**config.mk**
```make
export PLATFORM = ihp-sg13g2
export DESIGN_NAME = multicycle_alu_flat
export DESIGN_NICKNAME = d
export VERILOG_FILES = /design/src/rtl/multicycle_alu_if.sv /design/src/rtl/multicycle_alu.sv /design/src/flat_wrapper.sv
export SDC_FILE = /design/constraint.sdc
export NUM_CORES = 1
export LEC_CHECK = 0
export BUFFER_PORTS_ARGS = -buffer_cell sg13g2_buf_2
export CAP_MARGIN = 30
export CELL_PAD_IN_SITES_DETAIL_PLACEMENT = 1
export CELL_PAD_IN_SITES_GLOBAL_PLACEMENT = 1
export CORE_MARGIN = 22
export CORE_UTILIZATION = 49
export CTS_BUF_LIST = sg13g2_buf_8
export CTS_CLUSTER_SIZE = 7
export DETAILED_ROUTE_END_ITERATION = 7
export PLACE_DENSITY = 0.82
export SETUP_SLACK_MARGIN = 0.3
export SKIP_LAST_GASP = 1
export SLEW_MARGIN = 30
export SYNTH_ARGS = -nofsm -noshare
export SYNTH_HDL_FRONTEND = slang
export SYNTH_SLANG_ARGS = --single-unit
export TNS_END_PERCENT = 1
```
**constraint.sdc**
```tcl
create_clock -name clk -period 4.3 [get_ports clk]
set_input_delay 0.43 -clock clk [delete_from_list [all_inputs] [get_ports clk]]
set_output_delay 0.43 -clock clk [all_outputs]
set_load 0.05 [all_outputs]
```
**src/rtl/multicycle_alu_if.sv**
```systemverilog
// Handshake and data bundle for multicycle_alu.
//   master : issues requests (start, src1, src2, aluCtrl) and observes results
//   slave  : the ALU itself (busy, done, resultA, resultB, zeroFlag, divByZero)
interface multicycle_alu_if #(
  parameter int WIDTH = 32
);
  logic             start;
  logic [WIDTH-1:0] src1;
  logic [WIDTH-1:0] src2;
  logic [2:0]       aluCtrl;
  logic             busy;
  logic             done;
  logic [WIDTH-1:0] resultA;
  logic [WIDTH-1:0] resultB;
  logic             zeroFlag;
  logic             divByZero;

  modport master (
    output start, src1, src2, aluCtrl,
    input  busy, done, resultA, resultB, zeroFlag, divByZero
  );

  modport slave (
    input  start, src1, src2, aluCtrl,
    output busy, done, resultA, resultB, zeroFlag, divByZero
  );
endinterface

```
**src/rtl/multicycle_alu.sv**
```systemverilog
// Multi-cycle ALU: single-cycle ADD/SUB/SHIFT/OR/AND/XOR, iterative unsigned
// shift-add MUL and restoring DIV (one bit per clock, WIDTH iterations).
// Ports:
//   clk  : rising-edge clock
//   rstN : asynchronous active-low reset; clears FSM and all outputs
//   bus  : multicycle_alu_if.slave
//          start/src1/src2/aluCtrl in; busy/done/resultA/resultB/
//          zeroFlag/divByZero out. Results change only in the done cycle.
// WIDTH must be a power of two and at least 4.
module multicycle_alu #(
  parameter int WIDTH = 32
) (
  input  logic               clk,
  input  logic               rstN,
  multicycle_alu_if.slave    bus
);

  localparam int SHW = $clog2(WIDTH);
  localparam logic [SHW-1:0] LAST_ITER = SHW'(WIDTH - 1);

  localparam logic [2:0] OP_ADD   = 3'b000;
  localparam logic [2:0] OP_SUB   = 3'b001;
  localparam logic [2:0] OP_MUL   = 3'b010;
  localparam logic [2:0] OP_DIV   = 3'b011;
  localparam logic [2:0] OP_SHIFT = 3'b100;
  localparam logic [2:0] OP_OR    = 3'b101;
  localparam logic [2:0] OP_AND   = 3'b110;
  localparam logic [2:0] OP_XOR   = 3'b111;

  typedef enum logic [1:0] {
    IDLE   = 2'b00,
    CALC   = 2'b01,
    FINISH = 2'b10
  } state_e;

  state_e           state_q, state_d;
  logic [SHW-1:0]   cnt_q;
  logic [WIDTH-1:0] op1_q, op2_q;
  logic [2:0]       ctrl_q;
  logic [WIDTH-1:0] hi_q, lo_q;

  logic             done_q;
  logic [WIDTH-1:0] res_a_q, res_b_q;
  logic             zero_q, dbz_q;

  logic [WIDTH-1:0] res_a_d, res_b_d;
  logic             dbz_d;
  logic             accept;

  // One shift-add step. {hi,lo} starts as {0, multiplier}; after WIDTH steps
  // it holds the full product. The adder keeps its carry so nothing is lost
  // when the running high half overflows.
  function automatic logic [2*WIDTH-1:0] mul_step(
    input logic [WIDTH-1:0] hi,
    input logic [WIDTH-1:0] lo,
    input logic [WIDTH-1:0] mcand
  );
    logic [WIDTH:0] sum;
    sum = {1'b0, hi} + (lo[0] ? {1'b0, mcand} : {(WIDTH+1){1'b0}});
    return {sum, lo[WIDTH-1:1]};
  endfunction

  // One restoring-division step. hi is the partial remainder, lo shifts the
  // dividend out of its MSB while quotient bits shift in at the LSB. The
  // shifted remainder needs WIDTH+1 bits; the trial difference's MSB is the
  // borrow that decides whether to restore.
  function automatic logic [2*WIDTH-1:0] div_step(
    input logic [WIDTH-1:0] rem,
    input logic [WIDTH-1:0] quo,
    input logic [WIDTH-1:0] dvsr
  );
    logic [WIDTH:0] shifted;
    logic [WIDTH:0] trial;
    shifted = {rem, quo[WIDTH-1]};
    trial   = shifted - {1'b0, dvsr};
    if (!trial[WIDTH]) begin
      return {trial[WIDTH-1:0], quo[WIDTH-2:0], 1'b1};
    end
    return {shifted[WIDTH-1:0], quo[WIDTH-2:0], 1'b0};
  endfunction

  // A request in FINISH is not taken: the FSM returns to IDLE first and the
  // next request is taken in the done cycle.
  assign accept = bus.start && (state_q == IDLE);

  always_ff @(posedge clk or negedge rstN) begin
    if (!rstN) begin
      state_q <= IDLE;
    end else begin
      state_q <= state_d;
    end
  end

  always_comb begin
    state_d = state_q;
    case (state_q)
      IDLE: begin
        if (bus.start) begin
          if ((bus.aluCtrl == OP_MUL) ||
              ((bus.aluCtrl == OP_DIV) && (bus.src2 != '0))) begin
            state_d = CALC;
          end else begin
            state_d = FINISH;
          end
        end
      end
      CALC: begin
        if (cnt_q == LAST_ITER) begin
          state_d = FINISH;
        end
      end
      FINISH: state_d = IDLE;
      default: state_d = IDLE;
    endcase
  end

  always_ff @(posedge clk or negedge rstN) begin
    if (!rstN) begin
      cnt_q <= '0;
    end else if (accept) begin
      cnt_q <= '0;
    end else if (state_q == CALC) begin
      cnt_q <= cnt_q + 1'b1;
    end
  end

  // Operand capture and iteration registers; every accept reloads them, so
  // an aborted operation leaves nothing that a later one could observe.
  always_ff @(posedge clk) begin
    if (accept) begin
      op1_q  <= bus.src1;
      op2_q  <= bus.src2;
      ctrl_q <= bus.aluCtrl;
      hi_q   <= '0;
      lo_q   <= (bus.aluCtrl == OP_MUL) ? bus.src2 : bus.src1;
    end else if (state_q == CALC) begin
      if (ctrl_q == OP_MUL) begin
        {hi_q, lo_q} <= mul_step(hi_q, lo_q, op1_q);
      end else begin
        {hi_q, lo_q} <= div_step(hi_q, lo_q, op2_q);
      end
    end
  end

  // Final result selection, consumed only while in FINISH.
  always_comb begin
    res_a_d = '0;
    res_b_d = '0;
    dbz_d   = 1'b0;
    case (ctrl_q)
      OP_ADD: res_a_d = op1_q + op2_q;
      OP_SUB: res_a_d = op1_q - op2_q;
      OP_MUL: begin
        res_a_d = hi_q;
        res_b_d = lo_q;
      end
      OP_DIV: begin
        if (op2_q == '0) begin
          res_a_d = '1;
          res_b_d = op1_q;
          dbz_d   = 1'b1;
        end else begin
          res_a_d = lo_q;
          res_b_d = hi_q;
        end
      end
      OP_SHIFT: begin
        // WIDTH is a power of two, so any set bit above the low SHW bits
        // means the shift amount is at least WIDTH.
        if (|op1_q[WIDTH-1:SHW]) begin
          res_a_d = '0;
        end else begin
          res_a_d = op2_q << op1_q[SHW-1:0];
        end
      end
      OP_OR:  res_a_d = op1_q | op2_q;
      OP_AND: res_a_d = op1_q & op2_q;
      OP_XOR: res_a_d = op1_q ^ op2_q;
      default: res_a_d = '0;
    endcase
  end

  // Output registers: loaded on the edge leaving FINISH, held otherwise.
  always_ff @(posedge clk or negedge rstN) begin
    if (!rstN) begin
      done_q  <= 1'b0;
      res_a_q <= '0;
      res_b_q <= '0;
      zero_q  <= 1'b0;
      dbz_q   <= 1'b0;
    end else begin
      done_q <= (state_q == FINISH);
      if (state_q == FINISH) begin
        res_a_q <= res_a_d;
        res_b_q <= res_b_d;
        zero_q  <= (res_a_d == '0);
        dbz_q   <= dbz_d;
      end
    end
  end

  assign bus.busy      = (state_q == CALC);
  assign bus.done      = done_q;
  assign bus.resultA   = res_a_q;
  assign bus.resultB   = res_b_q;
  assign bus.zeroFlag  = zero_q;
  assign bus.divByZero = dbz_q;

endmodule

```
**src/flat_wrapper.sv**
```systemverilog
// flat-port wrapper written by rule: the top's interface ports become plain ports
module multicycle_alu_flat 
#(
  parameter int WIDTH = 32
)
  (clk, rstN, bus_start, bus_src1, bus_src2, bus_aluCtrl, bus_busy, bus_done, bus_resultA, bus_resultB, bus_zeroFlag, bus_divByZero);
  multicycle_alu_if #(.WIDTH(WIDTH)) bus_i ();
  input  logic clk;
  input  logic rstN;
  input wire logic [$bits(bus_i.start)-1:0] bus_start;
  input wire logic [$bits(bus_i.src1)-1:0] bus_src1;
  input wire logic [$bits(bus_i.src2)-1:0] bus_src2;
  input wire logic [$bits(bus_i.aluCtrl)-1:0] bus_aluCtrl;
  output wire logic [$bits(bus_i.busy)-1:0] bus_busy;
  output wire logic [$bits(bus_i.done)-1:0] bus_done;
  output wire logic [$bits(bus_i.resultA)-1:0] bus_resultA;
  output wire logic [$bits(bus_i.resultB)-1:0] bus_resultB;
  output wire logic [$bits(bus_i.zeroFlag)-1:0] bus_zeroFlag;
  output wire logic [$bits(bus_i.divByZero)-1:0] bus_divByZero;
  assign bus_i.start = bus_start;
  assign bus_i.src1 = bus_src1;
  assign bus_i.src2 = bus_src2;
  assign bus_i.aluCtrl = bus_aluCtrl;
  assign bus_busy = bus_i.busy;
  assign bus_done = bus_i.done;
  assign bus_resultA = bus_i.resultA;
  assign bus_resultB = bus_i.resultB;
  assign bus_zeroFlag = bus_i.zeroFlag;
  assign bus_divByZero = bus_i.divByZero;
  multicycle_alu #(.WIDTH(WIDTH)) u_core (.clk(clk), .rstN(rstN), .bus(bus_i));
endmodule
```
* Word level (Yosys, flattened, before mapping)
Cells that the tools add are included.
Cells by class: $add $sub $neg 5, eq/ne operators 14, shift-type cells 1, multiplexer cells 25, bitwise logic cells 3, reductions and logical operators 11
Operators by type and width (number):
- 2-to-1 mux 32 bit | 9
- case mux 32 bit (8 select lines) | 1
- 2-to-1 mux 64 bit | 2
- logical NOT 32 bit | 2
- case mux 32 bit (2 select lines) | 1
- adder 32 x 33 -> 33 bit | 1
- subtractor 33 x 32 -> 33 bit | 1
- adder 32 bit | 1
- bitwise AND 32 bit | 1
- OR 32 bit | 1
- nonzero test 32 bit | 1
- left shift 32 x 5 -> 32 bit | 1
- subtractor 32 bit | 1
- bitwise XOR 32 bit | 1
- OR reduction 27 bit | 1
- equality test 3 x 2 -> 1 bit (second input constant) | 4
- equality test 3 bit (second input constant) | 4
- 2-to-1 mux 5 bit | 2
- 2-to-1 mux 1 bit | 6
- 2-to-1 mux 2 bit | 3
- adder 5 x 1 -> 5 bit (second input constant) | 1
- equality test 5 bit (second input constant) | 1
- case mux 2 bit (2 select lines) | 1
- equality test 3 x 1 -> 1 bit (second input constant) | 1
- other kinds (10) | 11
Storage, ports and cells: flip-flop bits (word level) 205, input bits 70, output and inout bits 68, logic and storage cells 71

* Longest topological paths before layout
Gate-level depths: netlist (run 1).
depth after elaboration 9, depth in mapped cells 28, gate-level depth less buffers 19

* Worst setup path after synthesis (run 1)
OpenSTA, ideal clock, no wires.
kind reg2reg, start register u_core.op2_q[8], end register u_core.res_a_q[31] (netlist: u_core.bus.resultA[31]), setup time 0.123 ns, data arrival time 2.917 ns, data required time 4.177 ns, path slack 1.260 ns, cell stages (with the launch flop) 27, path buffers 7, period minus slack after synthesis 3.040 ns, cell sequence dfrbpq_1 > buf_16 > nor4_2 > nand4_1 > buf_4 > buf_16 > nor4_2 > and2_1 > buf_2 > a21oi_1 > xnor2_1 > buf_2 > or2_1 > buf_2 > nor2_2 > o21ai_1 > nor2b_2 > nand4_1 > o21ai_1 > buf_4 > a221oi_1 > o21ai_1 > nand3_1 > a21oi_2 > xnor2_1 > o21ai_1 > mux2_1
Between the ends: word-level cells in the longest chain between the ends 3, elaborated cells between the ends (all ways) 7, classes of those cells 2 x add/sub; 1 x shift; 3 x mux; 1 x reduce/logical
Ends and longest elaborated chain:
- start, declared | line multicycle_alu.sv:38 | logic [WIDTH-1:0] op1_q, op2_q;
- start signal, assigned | line multicycle_alu.sv:132 | op2_q <= bus.src2;
- branches (longest 2 deep; another with subtractor 32 bit)
- case mux 32 bit (8 select lines) (*) | line multicycle_alu.sv:150 | case (ctrl_q)
- end signal, assigned | line multicycle_alu.sv:194 | res_a_q <= res_a_d;
- end, declared | line multicycle_alu.sv:43 | logic [WIDTH-1:0] res_a_q, res_b_q;
Mark *: on every way between the ends. A chain may end at the register's enable or synchronous reset.

==> flow_metrics.tcl, run 1 <==
set metrics [dict create \
    ctsHtreeMaxLevel 3 \
    port_buffers 137 \
    setup_violations 0 \
    preCtsSetupSlack_ps 491 \
    taps 0 \
    synth_top_area_share_pct 26.7 \
    first_pass_iters 5 \
    yosysSeqAreaShare_pct 26.7 \
    gp_congestion 0.549 \
    yosysWarnings 1 \
    syn_avg_cell_area_um2 12.4 \
    critPathSlowestCell "or4_1" \
    synth_flop_cell "dfrbpq_1" \
    synth_area_um2 37600 \
    grt_start_max_net_pins 9 \
    antenna_left 0 \
    core_um2 76400 \
    wl_metal2_mm 53.0 \
    final.setup.tns_ps 0 \
    max_slew_margin_pct 77.5 \
    area_delta_synth_final_pct 6.06 \
    fmax_mhz 264 \
    ctsLongestPathBuffers 3 \
    numCtsBuffers 39 \
    cp_data_arrival_time_ps 3960 \
    max-vdd-ir-drop_mv 3.52 \
    drc 0 \
    ioPinCount 138 \
    yosysMostFrequentCell "o21ai_1" \
    dp_hpwl_mm 98.5 \
    min_path_type "reg2reg" \
    synthSimpleGateAreaFrac_pct 24.5 \
    worst_pin_slew_ps 565 \
    drv_slew 0 \
    rows 73 \
    die_w_um 321 \
    drt_iter0_drc 1830 \
    cpPeakStageDelay_ps 230 \
    status "complete, no violations" \
    synth_top_cell_by_area "dfrbpq_1" \
    synth_compound_area_share_pct 23.8 \
    synth_cells 3046 \
    crit_type "reg2reg" \
    hold_violations 0 \
    power_density_nw_per_um2 226 \
    first_global_vias 22918 \
    clk_latency_ps 310 \
    via_per_inst 7.04 \
    path_max_fanout 6 \
    worstPathCellList "nor2_1 > buf_1 > buf_1 > a21oi_1 > xnor2_1 > a22oi_1 > nor4_2 > buf_2 > o21ai_1 > nand3_1 > buf_4 > a221oi_1 > or4_1 > a21oi_1 > nor4_2 > o21ai_1 > buf_1 > nand4_1 > nand4_1 > nand3_1 > a21oi_2 > xnor2_1 > o21ai_1 > mux2_1" \
    wl_mm 118 \
    period_share_pct 88.0 \
    worst_setup_path_start_kind "register" \
    root_buffer "buf_8" \
    antenna_found_initial 0 \
    drv_cap 0 \
    synthMuxAreaShare_pct 6.94 \
    overflow 0 \
    wl_metal4_mm 9.59 \
    floorplan.initialDensity_pct 49.3 \
    period_needed_ps 3780 \
    worst_clock_skew_ps 19.2 \
    avgRoutedWirePerCell_um 35.9 \
    hold_slack_ps 282 \
    die-area_um2 103000 \
    grt_pass1_wl_mm 174 \
    synthTopCellsByCount "o21ai_1 (428), nand2_1 (411), buf_1 (332)" \
    cp-end-kind "register" \
    finalPower_mw 9.01 \
    power.leakage_nw 2080 \
    via_count 23205 \
    yosys-top-cells-area "dfrbpq_1 (27%), o21ai_1 (10%), nand2_1 (7.9%), mux2_1 (6.9%), buf_1 (6.4%)" \
    synth_comb_area_leader "simple AND/OR/NAND/NOR gates" \
    drv_fanout 0 \
    final_net_count 3362 \
    worst_slack_ps 516 \
    antenna_cells 0 \
    ys_seq_elements 205 \
    clk_pin_slew_ps 30 \
    die_h_um 321 \
    synth_xor_area_share_pct 7.40 \
    dr_wl_metal3_mm 55.5 \
    synth_cell_types 38 \
    cts_tree "done" \
    crit_required_ps 4480 \
    grtUsageTotal_pct 14.7 \
    clock_sinks 205 \
    final_layout_size_suffix_gt1_share_pct 6.38 \
    grt_setup_unrepaired "true" \
]
-- registers in the layout (all words and copies together), names as in the netlist --
name and cells:
u_core.bus.divByZero 1, u_core.bus.done 1, u_core.bus.resultA 32, u_core.bus.resultB 32, u_core.bus.zeroFlag 1, u_core.cnt_q 5, u_core.ctrl_q 3, u_core.hi_q 32
u_core.lo_q 32, u_core.op1_q 32, u_core.op2_q 32, u_core.state_q 2
-- cell type report --
class,instances,area (µm²)
flip-flops and latches,205,10000
inverters,99,552
tie cells,131,951
repair buffers,485,3800
fillers,5800,36500
multi-input cells,2331,23600
clock inverters,1,7.26
clock buffers,42,991
-- power by group --
part	internal (mW)	switching [mW]
clock network	0.720	0.565
registers	3.15	0.341
logic	1.46	2.77
-- final timing paths --
| kind | from | endpoint | slack [ps] | cells after the start |
|---|---|---|---|---|
| worst min-delay path | u_core.bus.resultB[0] | u_core.bus.resultB[0] | 280 | 2 |
| max in group asynchronous | rstN | u_core.bus.resultA[30] | 2870 | 5 |
| min in group asynchronous | rstN | u_core.bus.resultB[10] | 370 | 1 |
| worst max register to register | u_core.ctrl_q[1] | u_core.bus.resultA[31] | 520 | 24 |
| worst min register to register | u_core.bus.resultB[0] | u_core.bus.resultB[0] | 280 | 2 |
| worst max-delay path | u_core.ctrl_q[1] | u_core.bus.resultA[31] | 520 | 24 |
-- cell usage in the layout (no fill, tap or decap), drive strengths merged --
cell	count
a21o	51
a21oi	241
a221oi	63
a22oi	122
and2	75
and3	16
and4	9
buf	527
dfrbpq	205
inv	100
mux2	144
nand2	411
nand2b	48
nand3	101
nand3b	8
nand4	28
nor2	207
nor2b	36
nor3	64
nor4	39
o21ai	428
or2	26
or3	11
or4	11
tiehi	131
xnor2	164
xor2	28
-- kinds of logic (layout without fill, tap and decap cells) --
kind of cell           after synthesis  after routing
AO/OA/AOI/OAI                      905            905
XOR/XNOR                           192            192
buffers and inverters              509            627
flip-flops                         205            205
multiplexers                       144            144
other                                1            131
AND/OR/NAND/NOR                   1090           1090
-- what timing repair did --
item	4_1_cts	5_1_grt
gates resized for setup	0	2
endpoints found under the setup margin	0	4
setup buffers	0	14
hold buffers	0	0
-- per-stage QoR --
| step | cell area [µm²] | cells | util (%) |
|---|---|---|---|
| finish | 39900 | 3294 | 52.2 |
| CTS | 39800 | 3280 | 52.1 |
| floorplan | 38600 | 3176 | - |
| global route | 39900 | 3294 | 52.2 |
| detailed placement | 38800 | 3237 | 50.8 |
| global placement | 38800 | 3237 | 50.8 |
-- metal layers --
layer / vias to the layer above / track usage [%] / share of wire [%]
Metal1: 10956 / - / -
Metal2: 10998 / 33.2 / 45
Metal3: 1203 / 24.6 / 47
Metal4: 48 / 1.84 / 8.1
Metal5: - / 0.0232 / 0.26
-- critical path, delay by kind of cell (launching register included) --
| family | cells | cell delay [ps] |
|---|---|---|
| buffers and inverters | 5 | 700 |
| flip-flops | 1 | 210 |
| AO/OA/AOI/OAI | 8 | 1170 |
| XOR/XNOR | 2 | 260 |
| AND/OR/NAND/NOR | 8 | 1190 |
| multiplexers | 1 | 120 |
(Power assumes the default switching activity.)
==> run 2: changes to the inputs <==
--- a/config.mk
+++ b/config.mk
@@ -10,11 +10,11 @@
 export CELL_PAD_IN_SITES_DETAIL_PLACEMENT = 1
 export CELL_PAD_IN_SITES_GLOBAL_PLACEMENT = 1
 export CORE_MARGIN = 22
-export CORE_UTILIZATION = 49
+export CORE_UTILIZATION = 45
 export CTS_BUF_LIST = sg13g2_buf_8
 export CTS_CLUSTER_SIZE = 7
 export DETAILED_ROUTE_END_ITERATION = 7
-export PLACE_DENSITY = 0.82
+export PLACE_DENSITY = 0.76
 export SETUP_SLACK_MARGIN = 0.3
 export SKIP_LAST_GASP = 1
 export SLEW_MARGIN = 30
==> flow_metrics.tcl, run 2 (synthesis gave the netlist of run 1 again) <==
set metrics [dict create \
    setup_violations 0 \
    critPathLaunch "u_core.ctrl_q[1]" \
    drv_fanout 0 \
    area_delta_synth_final_pct 6.06 \
    final_net_count 3363 \
    placed_cells 3240 \
    ioPinCount 138 \
    die-area_um2 111000 \
    hold_violations 0 \
    grt_pass1_wl_mm 176 \
    max-vdd-ir-drop_mv 3.73 \
    gp_congestion 0.563 \
    period_needed_ps 3790 \
    worst_setup_path_start_kind "register" \
    power_density_nw_per_um2 226 \
    final.setup.tns_ps 0 \
    via_per_inst 6.97 \
    taps 0 \
    layout.cells.non_filler 3296 \
    seqCellArea_um2 10000 \
    overflow 0 \
    grt_start_max_net_pins 9 \
    drv_slew 0 \
    via_count 22968 \
    crit_required_ps 4460 \
    first_global_vias 22973 \
    first_pass_iters 5 \
    core_um2 83000 \
    period_share_pct 88.1 \
    clk_latency_ps 310 \
    die_w_um 333 \
    ctsHtreeMaxLevel 3 \
    port_buffers 137 \
    cts_tree "done" \
    r2r_start "u_core.ctrl_q[1]" \
    max_slew_margin_pct 75.3 \
    status "complete, no violations" \
    r2r.worst_path.cells 22 \
    grtUsageTotal_pct 13.8 \
    worst_pin_slew_ps 619 \
    crit_type "reg2reg" \
    hp-start "u_core.bus.resultA[13]" \
    multiInputGateArea_um2 23600 \
    final_cell_mix "o21ai_1 (428), nand2_1 (410), buf_1 (338), a21oi_1 (240), nor2_1 (206)" \
    final_layout_size_suffix_gt1_share_pct 6.43 \
    cts_hold_buf 0 \
    dp_hpwl_mm 101 \
    drv_cap 0 \
    cp-end-kind "register" \
    layout_commonest_cell "o21ai_1" \
    drt_iter0_drc 1510 \
    cp_data_arrival_time_ps 3950 \
    hold_depth 2 \
    floorplan.initialDensity_pct 45.4 \
    antenna_left 0 \
    rows 76 \
    antenna_cells 0 \
    wl_mm 121 \
    ctsLongestPathBuffers 3 \
    root_buffer "buf_8" \
    clk_pin_slew_ps 30 \
    clock_sinks 205 \
    numCtsBuffers 39 \
    grt_setup_unrepaired "true" \
    fmax_mhz 264 \
    min_path_type "reg2reg" \
    path_max_fanout 8 \
    fill_cells 6271 \
    power.leakage_nw 2510 \
    utilization_pct 48.1 \
    worst_clock_skew_ps 20.6 \
    avgRoutedWirePerCell_um 36.8 \
    antenna_found_initial 1 \
    reg2reg_to "u_core.bus.zeroFlag" \
    reg2reg_slack_ps 510 \
    die_h_um 333 \
    hold_end "u_core.bus.resultA[13]" \
    drc 0 \
]
==> run 2: cell count changes in the layout (fill, tap and decap cells not counted), sizes merged <==
cell / delta
inv: +2
==> run 2: layout make-up <==
cell class / instances / share of cell area [%]
clock buffer: 41 / 2.42
clock inverter: 3 / 0.0500
inverter: 99 / 1.38
multi-input combinational: 2331 / 59.1
sequential: 205 / 25.1
tie: 131 / 2.38
timing repair buffer: 486 / 9.53
==> run 2: critical path, cell delays in order (launching register included) <==
cell      delay, ps
dfrbpq_1        290
nor2_1          240
buf_1           260
a21oi_1         140
o21ai_1         150
a22oi_1         180
nor4_2          250
o21ai_1         140
nand3_1          70
buf_4           120
a221oi_1        110
or4_1           310
nand4_1         100
nand4_1         150
o21ai_1         200
buf_2           140
nand2_1          80
xnor2_1         110
a221oi_1        190
nand4_1         130
nor3_1          110
nand2_1          80
o21ai_1          90
==> run 2: worst max-delay path by stage <==
stage	to	slack, ps	cells past startpoint
2_1_floorplan	u_core.bus.resultA[31]	1260	26
3_3_place_gp	u_core.bus.resultA[31]	650	21
3_5_place_dp	u_core.bus.resultA[31]	460	21
4_1_cts	u_core.bus.resultA[31]	440	21
5_1_grt	u_core.bus.resultA[31]	200	23
6_report	u_core.bus.zeroFlag	510	22
==> run 2: repair_timing <==
action / CTS / global route
setup buffers: 0 / 12
resized for setup: 0 / 1
setup endpoints to repair: 0 / 5
==> run 2: power breakdown <==
group | internal, mW | switching (mW)
Combinational | 1.45 | 2.79
Clock | 0.706 | 0.586
Sequential | 3.15 | 0.331
Total | 5.31 | 3.71
==> run 2: metrics by stage <==
stage                     instance area, µm²  total power [mW]  hold WS [ps]  worst slack [ps]
after detailed placement               38800              7.62           277               459
after CTS                              39800              8.90           265               443
final                                  39900              9.02           282               511
after floorplan                        38600              6.43           299              1260
after global routing                   39900              9.47           267               200
after global placement                 38800              7.48           273               646
==> run 2: layer usage <==
metal | GRT usage (%) | vias to the layer above | share of wire [%] | routed length, µm
Metal1 | - | 10941 | - | -
Metal3 | 23.6 | 949 | 48 | 57900
Metal2 | 31.3 | 11057 | 46 | 55400
Metal4 | 1.19 | 21 | 6.4 | 7730
Metal5 | 0.107 | - | 0.30 | 370
==> run 3: changes to the inputs <==
==> constraint.sdc (replaced) <==
create_clock -name clk -period 4.2 [get_ports clk]
set_input_delay 0.42 -clock clk [delete_from_list [all_inputs] [get_ports clk]]
set_output_delay 0.42 -clock clk [all_outputs]
set_load 0.005 [all_outputs]
==> flow_metrics.tcl, run 3 (synthesis gave the netlist of run 1 again) <==
set metrics [dict create \
    wl_metal2_mm 54.8 \
    hold_end "u_core.bus.resultA[17]" \
    worst_clock_skew_ps 22.6 \
    antenna_found_initial 0 \
    reg2reg_to "u_core.bus.resultA[31]" \
    finalPower_mw 8.89 \
    drt_iter0_drc 1618 \
    die_h_um 333 \
    busiest_layer "Metal2" \
    utilization_pct 48.1 \
    ioPinCount 138 \
    cp-end-kind "register" \
    period_share_pct 90.3 \
    cp_top_family "compound AO/OA/AOI/OAI gates" \
    grt_use_metal2_pct 31.1 \
    area_delta_synth_final_pct 6.06 \
    antenna_left 0 \
    final_net_count 3362 \
    overflow 0 \
    via_count 22922 \
    grt_setup_unrepaired "true" \
    cp.buffers_inverters 1 \
    period_needed_ps 3790 \
    critPathSlowestCell "and4_1" \
    port_buffers 137 \
    dr_wl_metal3_mm 57.9 \
    path_depth 20 \
    use_metal4_pct 1.05 \
    core_um2 83000 \
    max_slew_margin_pct 69.2 \
    reg2reg_slack_ps 410 \
    fill_cells 6292 \
    die_w_um 333 \
    r2r.worst_path.cells 20 \
    worst_pin_slew_ps 771 \
    cp_data_arrival_time_ps 3970 \
    clock_sinks 205 \
    layout_commonest_cell "o21ai_1" \
    setup_violations 0 \
    r2r_start "u_core.op2_q[1]" \
    drv_fanout 0 \
    final_layout_size_suffix_gt1_share_pct 6.38 \
    preCtsSetupSlack_ps 374 \
    power_density_nw_per_um2 223 \
    rows 76 \
    fmax_mhz 264 \
    crit_type "reg2reg" \
    numCtsBuffers 39 \
    worstPathCellList "nor3_2 > buf_1 > and4_1 > o21ai_1 > a221oi_1 > a221oi_1 > nand3b_1 > a21o_1 > a21o_1 > a22oi_1 > a21oi_1 > nor4_2 > o21ai_1 > a221oi_1 > o21ai_1 > a21oi_1 > a21oi_2 > xnor2_1 > o21ai_1 > mux2_1" \
    grtUsagemetal3_pct 23.9 \
    hold_violations 0 \
    taps 0 \
    wl_metal4_mm 7.63 \
    gp_congestion 0.593 \
    root_buffer "buf_8" \
    cts_hold_buf 0 \
    cpPeakStageDelay_ps 290 \
    clk_pin_slew_ps 30 \
    status "complete, no violations" \
    dp_hpwl_mm 99.7 \
    cts_tree "done" \
    floorplan.initialDensity_pct 45.4 \
    avgRoutedWirePerCell_um 36.6 \
    drv_slew 0 \
    worst_setup_path_start_kind "register" \
    ctsHtreeMaxLevel 3 \
    first_pass_iters 4 \
    final.setup.tns_ps 0 \
    via_per_inst 6.96 \
    path_max_fanout 8 \
    drv_cap 0 \
    antenna_cells 0 \
    grt_pass1_wl_mm 177 \
    first_global_vias 22910 \
    die-area_um2 111000 \
    wl_mm 121 \
    hold_depth 2 \
    power.leakage_nw 2500 \
    grt_start_max_net_pins 9 \
    min_path_type "reg2reg" \
    final_cell_mix "o21ai_1 (428), nand2_1 (411), buf_1 (337), a21oi_1 (240), nor2_1 (206)" \
    grtUsageTotal_pct 13.8 \
    max-vdd-ir-drop_mv 5.49 \
    clk_latency_ps 320 \
    drc 0 \
    worst_slack_ps 408 \
    hp-start "u_core.bus.resultA[17]" \
    ctsLongestPathBuffers 3 \
    path_common_cell "o21ai_1" \
    crit_required_ps 4380 \
]
## run 3: metal layers
| layer | share of wire (%) | vias to the layer above |
|---|---|---|
| Metal5 | 0.25 | - |
| Metal4 | 6.3 | 26 |
| Metal3 | 48 | 968 |
| Metal2 | 45 | 10972 |
| Metal1 | - | 10956 |
## run 3: worst max-delay path by stage
stage | start | to | slack (ps)
2_1_floorplan | u_core.op2_q[8] | u_core.bus.resultA[31] | 1160
3_3_place_gp | u_core.op2_q[0] | u_core.hi_q[6] | 520
3_5_place_dp | u_core.op2_q[0] | u_core.hi_q[6] | 370
4_1_cts | u_core.op2_q[0] | u_core.hi_q[6] | 350
5_1_grt | u_core.op2_q[7] | u_core.bus.resultA[31] | 100
6_report | u_core.op2_q[1] | u_core.bus.resultA[31] | 410
## run 3: worst register-to-register path, stage delays in order, from the launching register on
cell      delay [ps]
dfrbpq_1         280
nor3_2           190
buf_1            210
and4_1           290
o21ai_1           90
a221oi_1         190
a221oi_1         130
nand3b_1         260
a21o_1           160
a21o_1           150
a22oi_1          250
a21oi_1          150
nor4_2           230
o21ai_1          210
a221oi_1         210
o21ai_1          140
a21oi_1          120
a21oi_2           50
xnor2_1          120
o21ai_1          130
mux2_1           120
## run 3: area by class of cell
type	instances	area (µm²)	area share, %
Clock buffer	41	967	2.42
Clock inverter	2	16.3	0.0409
Inverter	99	552	1.38
Multi-Input combinational cell	2331	23600	59.1
Sequential cell	205	10000	25.1
Tie cell	131	951	2.38
Timing Repair Buffer	485	3810	9.55
## run 3: power breakdown
group	internal (mW)	total, mW	switching [mW]
logic	1.48	4.01	2.53
registers	3.22	3.57	0.349
clock network	0.722	1.31	0.589
total	5.42	8.89	3.47
## run 3: through the flow
stage / area [µm²] / hold slack (ps) / std cells
6_report: 39900 / 280 / 3294
5_1_grt: 39900 / 243 / 3294
4_1_cts: 39900 / 245 / 3289
3_5_place_dp: 38900 / 276 / 3246
3_3_place_gp: 38900 / 271 / 3246
2_1_floorplan: 38600 / 270 / 3176
## run 3: timing repair
| item | 4_1_cts | 5_1_grt |
|---|---|---|
| resized for setup | 0 | 0 |
| setup endpoints to repair | 0 | 27 |
| setup buffers | 0 | 5 |
